**src/rtl/bin_to_bcd_seq.sv**
```systemverilog
// bin_to_bcd_seq: sequential double-dabble (shift-and-add-3) converter.
// Converts one W-bit unsigned value into DIGITS packed BCD digits.
// It performs one iteration per clock and takes W clocks per conversion.
//
// state | meaning
// ------+-----------------------------------------------------------
// IDLE  | waiting for start; bcd holds the last completed result
// SHIFT | one adjust+shift iteration per edge, W iterations in total
module bin_to_bcd_seq #(
  parameter int W      = 16,
  parameter int DIGITS = 5
) (
  input  logic                  clk,
  input  logic                  clrn,
  input  logic                  start,
  input  logic [W-1:0]          bin,
  output logic [4*DIGITS-1:0]   bcd,
  output logic                  busy,
  output logic                  done
);

  localparam int            CW       = (W > 1) ? $clog2(W) : 1;
  localparam logic [CW-1:0] CNT_LAST = CW'(W - 1);
  localparam int            SW       = 4 * DIGITS;

  typedef enum logic {
    IDLE  = 1'b0,
    SHIFT = 1'b1
  } state_t;

  state_t          state_q, state_d;
  logic [CW-1:0]   cnt_q,   cnt_d;
  logic [W-1:0]    bin_q,   bin_d;
  logic [SW-1:0]   scr_q,   scr_d;
  logic [SW-1:0]   bcd_q,   bcd_d;
  logic            done_q,  done_d;

  logic [SW-1:0]   scr_adj;
  logic [SW-1:0]   scr_shift;

  // Add 3 to every scratch digit >= 5. Each digit is adjusted on its own,
  // with no carry passed between digits.
  always_comb begin
    scr_adj = '0;
    for (int i = 0; i < DIGITS; i++) begin
      scr_adj[4*i +: 4] = scr_q[4*i +: 4] +
                          ((scr_q[4*i +: 4] >= 4'd5) ? 4'd3 : 4'd0);
    end
    scr_shift = {scr_adj[SW-2:0], bin_q[W-1]};
  end

  // Next-state logic: capture on accept, iterate, and publish the result on the last pass.
  always_comb begin
    state_d = state_q;
    cnt_d   = cnt_q;
    bin_d   = bin_q;
    scr_d   = scr_q;
    bcd_d   = bcd_q;
    done_d  = 1'b0;
    case (state_q)
      IDLE: begin
        if (start) begin
          bin_d   = bin;
          scr_d   = '0;
          cnt_d   = '0;
          state_d = SHIFT;
        end
      end
      SHIFT: begin
        scr_d = scr_shift;
        bin_d = {bin_q[W-2:0], 1'b0};
        cnt_d = cnt_q + CW'(1);
        if (cnt_q == CNT_LAST) begin
          bcd_d   = scr_shift;
          done_d  = 1'b1;
          cnt_d   = '0;
          state_d = IDLE;
        end
      end
      default: state_d = IDLE;
    endcase
  end

  // State and datapath registers. A reset clears everything, which also aborts a conversion in flight.
  always_ff @(posedge clk or negedge clrn) begin
    if (!clrn) begin
      state_q <= IDLE;
      cnt_q   <= '0;
      bin_q   <= '0;
      scr_q   <= '0;
      bcd_q   <= '0;
      done_q  <= 1'b0;
    end else begin
      state_q <= state_d;
      cnt_q   <= cnt_d;
      bin_q   <= bin_d;
      scr_q   <= scr_d;
      bcd_q   <= bcd_d;
      done_q  <= done_d;
    end
  end

  assign bcd  = bcd_q;
  assign done = done_q;
  assign busy = (state_q == SHIFT);

endmodule

```
**config.mk**
```make
export PLATFORM = asap7
export DESIGN_NAME = bin_to_bcd_seq
export DESIGN_NICKNAME = d
export VERILOG_FILES = /design/src/rtl/bin_to_bcd_seq.sv
export SDC_FILE = /design/constraint.sdc
export NUM_CORES = 1
export LEC_CHECK = 0
export ABC_AREA = 1
export BUFFER_PORTS_ARGS = -buffer_cell BUFx2_ASAP7_75t_R
export CORE_MARGIN = 1
export CORE_UTILIZATION = 25
export CORNER = TC
export DETAILED_ROUTE_END_ITERATION = 12
export GPL_ROUTABILITY_DRIVEN = 0
export GPL_TIMING_DRIVEN = 0
export SYNTH_ARGS = -nofsm -noshare
export SYNTH_HDL_FRONTEND = slang
export SYNTH_SLANG_ARGS = --single-unit
```
**constraint.sdc**
```tcl
# times in ps, capacitances in fF
create_clock -name clk -period 220 [get_ports clk]
set_clock_uncertainty 15 [all_clocks]
set_input_delay 0 -clock clk [delete_from_list [all_inputs] [get_ports clk]]
set_output_delay 0 -clock clk [all_outputs]
set_load 0.5 [all_outputs]
```
==> run metrics, run 1 <==
commonest non-fill, non-tap cell in the layout BUFx2; WS Path Type flop to flop; crit path DAT between 200 and 300 ps; largest area contributor in the netlist DFFASRHQNx1; HPWL Detailed approximately 610 µm; fillers 838; R2R Path Start cnt_q[0]; most frequent cells in the layout BUFx2 (113), INVx1 (63), DFFASRHQNx1 (62), TIEHIx1 (62), OAI21x1 (41); CTS Buffer Depth 2; HP Class input pin to asynchronous set/reset pin; RSZ-0062 raised after global routing true; Die X 15.8 µm; Max Fclk between 4000 and 5000 MHz; post-route ant nets 0; power density cells 31,500 mW/mm²; fin nets 521; setup TNS -373 ps; CP Capture Type flop; Yosys reg bits 62; starting DRC count in detailed routing 86; final hold vios 0; Top FF cell, synth DFFASRHQNx1; Seq/Total Area, Yosys around half; Clock transition at path regs 20 ps; Worst-Margin Slew 246 ps; Peak VDD IR between 0.006 and 0.007 V; worst rel slew slack 23.1%; Clk Latency, worst-skew pair 61 ps; share of flip-flops with an asynchronous set or reset 100%; H-tree depth 3; total of max-cap violations 0; cts bufs inserted 9; Area Growth Syn to Fin 37.3%; Critical Path RT 248 ps; Syn Inst Count 303; P_leak 46.0 nW; FF+latch area 23.5 µm²; Final setup viols 23; drt wl/cell 1.56 µm; share of layout cells above drive strength 1 40.1%; post-synth top area share 49.7%; largest net degree at the start of global routing between 50 and 60; drt total wl 943 µm; DR pass1 iterations 3; Critical R2R Capture bcd[4]; # IOs about 40; worst-path fanout max 5; period utilisation layout 109%; Global Route Usage Sum about 4.8%; clock root buffer BUFx4; Tmin final 240 ps; Clock Sinks just over 60; TritonCTS clock tree done; Total Power 2.04 mW; violated checks setup timing; vias in the first global route 3,226; GRT overflow 0; R2R cell count 7; Synth cell types 27; ranking of synthesized cells by area DFFASRHQNx1 (50%), OAI21x1 (10%), NAND2x2 (6.2%); Synth Cell Area 47.3 µm²; Die Ht 15.8 µm; count of final max-slew check failures 0; port bufs 39; diode count 0; first-pass GRT wire length 1520 µm; core footprint 185 µm²; multi-input gate area in the final layout 19.4 µm²; status finished with violations; DR vias/cell 5.53; DRC viols 0; CP startpoint kind flop; mean post-synth cell area 0.156 µm²; Yosys Warn Count 1; Vias 3,352; Die ar. about 250 µm²; Initial Util 25.5%; R2R setup slack -20 ps; final worst-path setup slack -20.0 ps; cell row count 50
per-stage QoR:
| step | instances | area [µm²] | hold slack [ps] | utilization (%) | worst slack (ps) |
|---|---|---|---|---|---|
| after floorplan | 364 | 49.9 | -36.2 | - | -15.9 |
| after global placement | 503 | 55.7 | 11.0 | 30.1 | -29.3 |
| after detailed placement | 503 | 55.7 | 12.0 | 30.1 | -33.1 |
| after CTS | 600 | 64.1 | 8.20 | 34.6 | -21.9 |
| after global routing | 606 | 64.9 | 8.45 | 35.0 | -29.0 |
| final | 606 | 64.9 | 3.44 | 35.0 | -20.0 |
worst max-delay path, cell delays in order, from the launching register on:
cell	delay (ps)
DFFASRHQNx1	68
NOR2x2	21
NAND2x2	17
NOR2x2	15
NAND2x2	31
BUFx6f	32
NAND2x2	11
OAI21x1	8
kinds of logic (layout without fill, tap and decap cells):
group | count (synthesis) | in the layout | synth area share, %
flops | 62 | 62 | 49.7
other cells | 1 | 62 | 0.0925
simple gates | 66 | 67 | 15.1
buf+inv | 79 | 220 | 9.56
xor+xnor | 14 | 14 | 4.75
compound gates | 81 | 81 | 20.8
flip-flops by register name, summed over array words and instances (netlist names):
signal and cells:
bcd 20, bin_q 16, busy 1, cnt_q 4
done 1, scr_q 20
what timing repair did:
action,4_1_cts,5_1_grt
hold buffers,72,0
setup buffers,7,6
gates cloned,3,0
endpoints found under the hold margin,87,0
pin swaps,8,6
gates resized for setup,16,6
setup endpoints to repair,47,43
layout make-up:
| class | count | share of cell area, % |
|---|---|---|
| clock buffers | 13 | 2.54 |
| multi-input cells | 162 | 29.9 |
| plain buffers | 14 | 3.33 |
| repair buffers | 126 | 14.7 |
| flip-flops and latches | 62 | 36.2 |
| tie cells | 62 | 4.18 |
| well taps | 100 | 4.49 |
| clock inverters | 2 | 0.247 |
| inverters | 65 | 4.43 |
synth_stat cells, types with 5 or more instances:
library cell / n
AO221x1: 15
OA21x2: 5
NAND2x1: 14
INVx1: 64
OR3x1: 5
NAND2x2: 20
BUFx3: 5
XOR2x2: 14
NOR2x1: 22
DFFASRHQNx1: 62
OAI21x1: 41
AOI21x1: 5
AO21x1: 7
per-layer routing:
layer	global-route usage [%]	wire length [µm]	part of all wire [%]
M4	2.33	72	7.6
M3	10.0	490	52
M2	10.2	363	38
M5	0.946	15	1.6
M7	0	0	0
M6	0	0	0
where the power goes:
part | leakage [nW] | total (mW) | internal [mW] | switching [mW]
Combinational | 33.4 | 1.14 | 0.553 | 0.588
Sequential | 10.3 | 0.644 | 0.538 | 0.106
Clock | 2.28 | 0.260 | 0.141 | 0.118
worst max path at each step:
stage                  start       to  slack [ps]  cells past startpoint
floorplan           cnt_q[0]  bcd[10]         -16                      7
global placement    cnt_q[0]  bcd[14]         -29                      7
detailed placement  cnt_q[1]  bcd[14]         -33                      7
CTS                 cnt_q[1]   bcd[3]         -22                      7
global route        cnt_q[0]   bcd[5]         -29                      7
finish              cnt_q[0]   bcd[4]         -20                      7
Power figures use the tool's default switching activity.
==> run 2, diff against run 1 <==
--- a/config.mk
+++ b/config.mk
@@ -6,11 +6,12 @@
 export NUM_CORES = 1
 export LEC_CHECK = 0
 export ABC_AREA = 1
-export BUFFER_PORTS_ARGS = -buffer_cell BUFx2_ASAP7_75t_R
+export CORE_ASPECT_RATIO = 0.6
 export CORE_MARGIN = 1
 export CORE_UTILIZATION = 25
 export CORNER = TC
 export DETAILED_ROUTE_END_ITERATION = 12
+export DONT_BUFFER_PORTS = 1
 export GPL_ROUTABILITY_DRIVEN = 0
 export GPL_TIMING_DRIVEN = 0
 export SYNTH_ARGS = -nofsm -noshare
==> run 2 against run 1 <==
Compared with the run above: the flow still finishes with violations (setup timing); total power fell by 4.5%; first-iteration DRC count fell by 7.0%; register-to-register slack got worse by 4 ps; largest power group unchanged.
==> run metrics, run 2 (synthesized netlist as in run 1, its figures left out) <==
RSZ-0062 raised after global routing true; CP top delay family simple AND/OR/NAND/NOR gates; diode count 0; worst path bufs/invs 2; Clk Latency, worst-skew pair 65 ps; Area Growth Syn to Fin 33.0%; status finished with violations; violated checks setup timing; power density cells 31,100 mW/mm²; worst rel slew slack between 50% and 60%; CP max stage cell DFFASRHQNx1; port bufs 0; worst-path fanout max 5; clock root buffer BUFx4; Placed Cells 442; Clock transition at path regs 23 ps; Clock Sinks 62; WS Path Type flop to flop; core footprint 187 µm²; Worst-Margin Slew 148 ps; largest net degree at the start of global routing 63; cell row count 39; most frequent cells in the layout BUFx2 (87), INVx1 (63), DFFASRHQNx1 (62), TIEHIx1 (62), OAI21x1 (41); commonest non-fill, non-tap cell in the layout BUFx2; HP Class input pin to asynchronous set/reset pin; TritonCTS clock tree done; R2R cell count 8; DRC viols 0; Global Route Usage Sum 5.38%; crit-path max cell delay 70 ps; P_leak 45.4 nW; vias in the first global route about 3,200; period utilisation layout 111%; DP Worst Slack -32.0 ps; fillers 791; DR vias/cell 5.96; multi-input gate area in the final layout roughly 19 µm²; DR WL M4 86 µm; DR pass1 iterations 4; final worst-path setup slack -24.0 ps; final hold vios 0; total of max-cap violations 0; Final setup viols 22; CTS Buffer Depth 2; CP startpoint kind flop; FF+latch area 23.5 µm²; Tmin final 244 ps; post-route ant nets 0; drt wl/cell 1.88 µm; cts bufs inserted 9; fin cells 560; HPWL Detailed 664 µm; count of final max-slew check failures 0; Die X about 20 µm; CP Capture Type flop; first-pass GRT wire length 1680 µm; Max Fclk 4100 MHz; # IOs 41; GRT overflow 0; fin nets 496; drt total wl between 1000 and 1500 µm; routed length on M3 516 µm; Initial Util 25.3%; R2R Path Start cnt_q[1]; crit path DAT 274 ps; critical-path cell list NOR2x2, NAND2x2, NOR2x2, NAND2x2, BUFx6f, BUFx12f, NAND2x2, OAI21x1; R2R setup slack -24 ps; Crit path depth 8; Die ar. 250 µm²; Critical Path RT 250 ps; Peak VDD IR approximately 0.0066 V; starting DRC count in detailed routing 80; share of layout cells above drive strength 1 roughly 37%; Die Ht 12.7 µm; CP dominant cell by count NAND2x2; Vias 3,336; routed length on M2 428 µm; Critical R2R Capture bcd[6]; H-tree depth 3
[run 2: changes by cell type in the layout (fill, tap and decap cells not counted), sizes merged]
| cell | previous run | this run |
|---|---|---|
| BUF | 153 | 125 |
| INV | 67 | 72 |
| NAND2 | 35 | 34 |
[run 2: report_power, final]
part	internal, mW	switching (mW)
clock network	0.0889	0.139
logic	0.502	0.576
registers	0.538	0.109
total	1.13	0.825
[run 2: worst max-delay path by stage]
stage,from,end,slack (ps)
after floorplan,cnt_q[0],bcd[10],-16
after global placement,cnt_q[0],bcd[11],-29
after detailed placement,cnt_q[1],bcd[13],-32
after CTS,cnt_q[1],bcd[13],-23
after global routing,cnt_q[1],bcd[13],-29
final,cnt_q[1],bcd[6],-24
[run 2: worst register-to-register path: stages, from the launching register on]
cell	delay (ps)
DFFASRHQNx1	70
NOR2x2	21
NAND2x2	17
NOR2x2	14
NAND2x2	20
BUFx6f	25
BUFx12f	23
NAND2x2	12
OAI21x1	8
[run 2: repair_timing]
item,4_1_cts,5_1_grt
hold buffers,89,0
setup buffers,8,3
setup endpoints to repair,46,49
pin swaps,3,8
cloned,3,0
endpoints found under the hold margin,90,0
[run 2: area by class of cell]
| type | instances | share of cell area (%) |
|---|---|---|
| Tap cell | 78 | 3.62 |
| Timing Repair Buffer | 102 | 13.4 |
| Sequential cell | 62 | 37.4 |
| Clock inverter | 7 | 0.951 |
| Clock buffer | 9 | 1.46 |
| Buffer | 14 | 3.57 |
| Tie cell | 62 | 4.31 |
| Multi-Input combinational cell | 161 | 30.7 |
| Inverter | 65 | 4.61 |
[run 2: per-stage QoR]
step,TNS [ps],instance area (µm²),utilization [%],hold WS (ps),power (mW)
floorplan,-292,49.9,-,-36.2,1.51
global placement,-755,52.2,28.0,-32.7,1.60
detailed placement,-871,52.2,28.0,-32.9,1.62
CTS,-409,62.3,33.4,7.61,1.95
global route,-559,62.9,33.7,6.30,2.04
finish,-425,62.9,33.7,2.29,1.95
[run 2: per-layer routing]
metal  share of wire (%)  global-route usage [%]
M2                    41                    12.4
M3                    49                    10.6
M4                   8.2                    2.29
M5                   2.3                    1.10
M6                     0                       0
M7                     0                       0
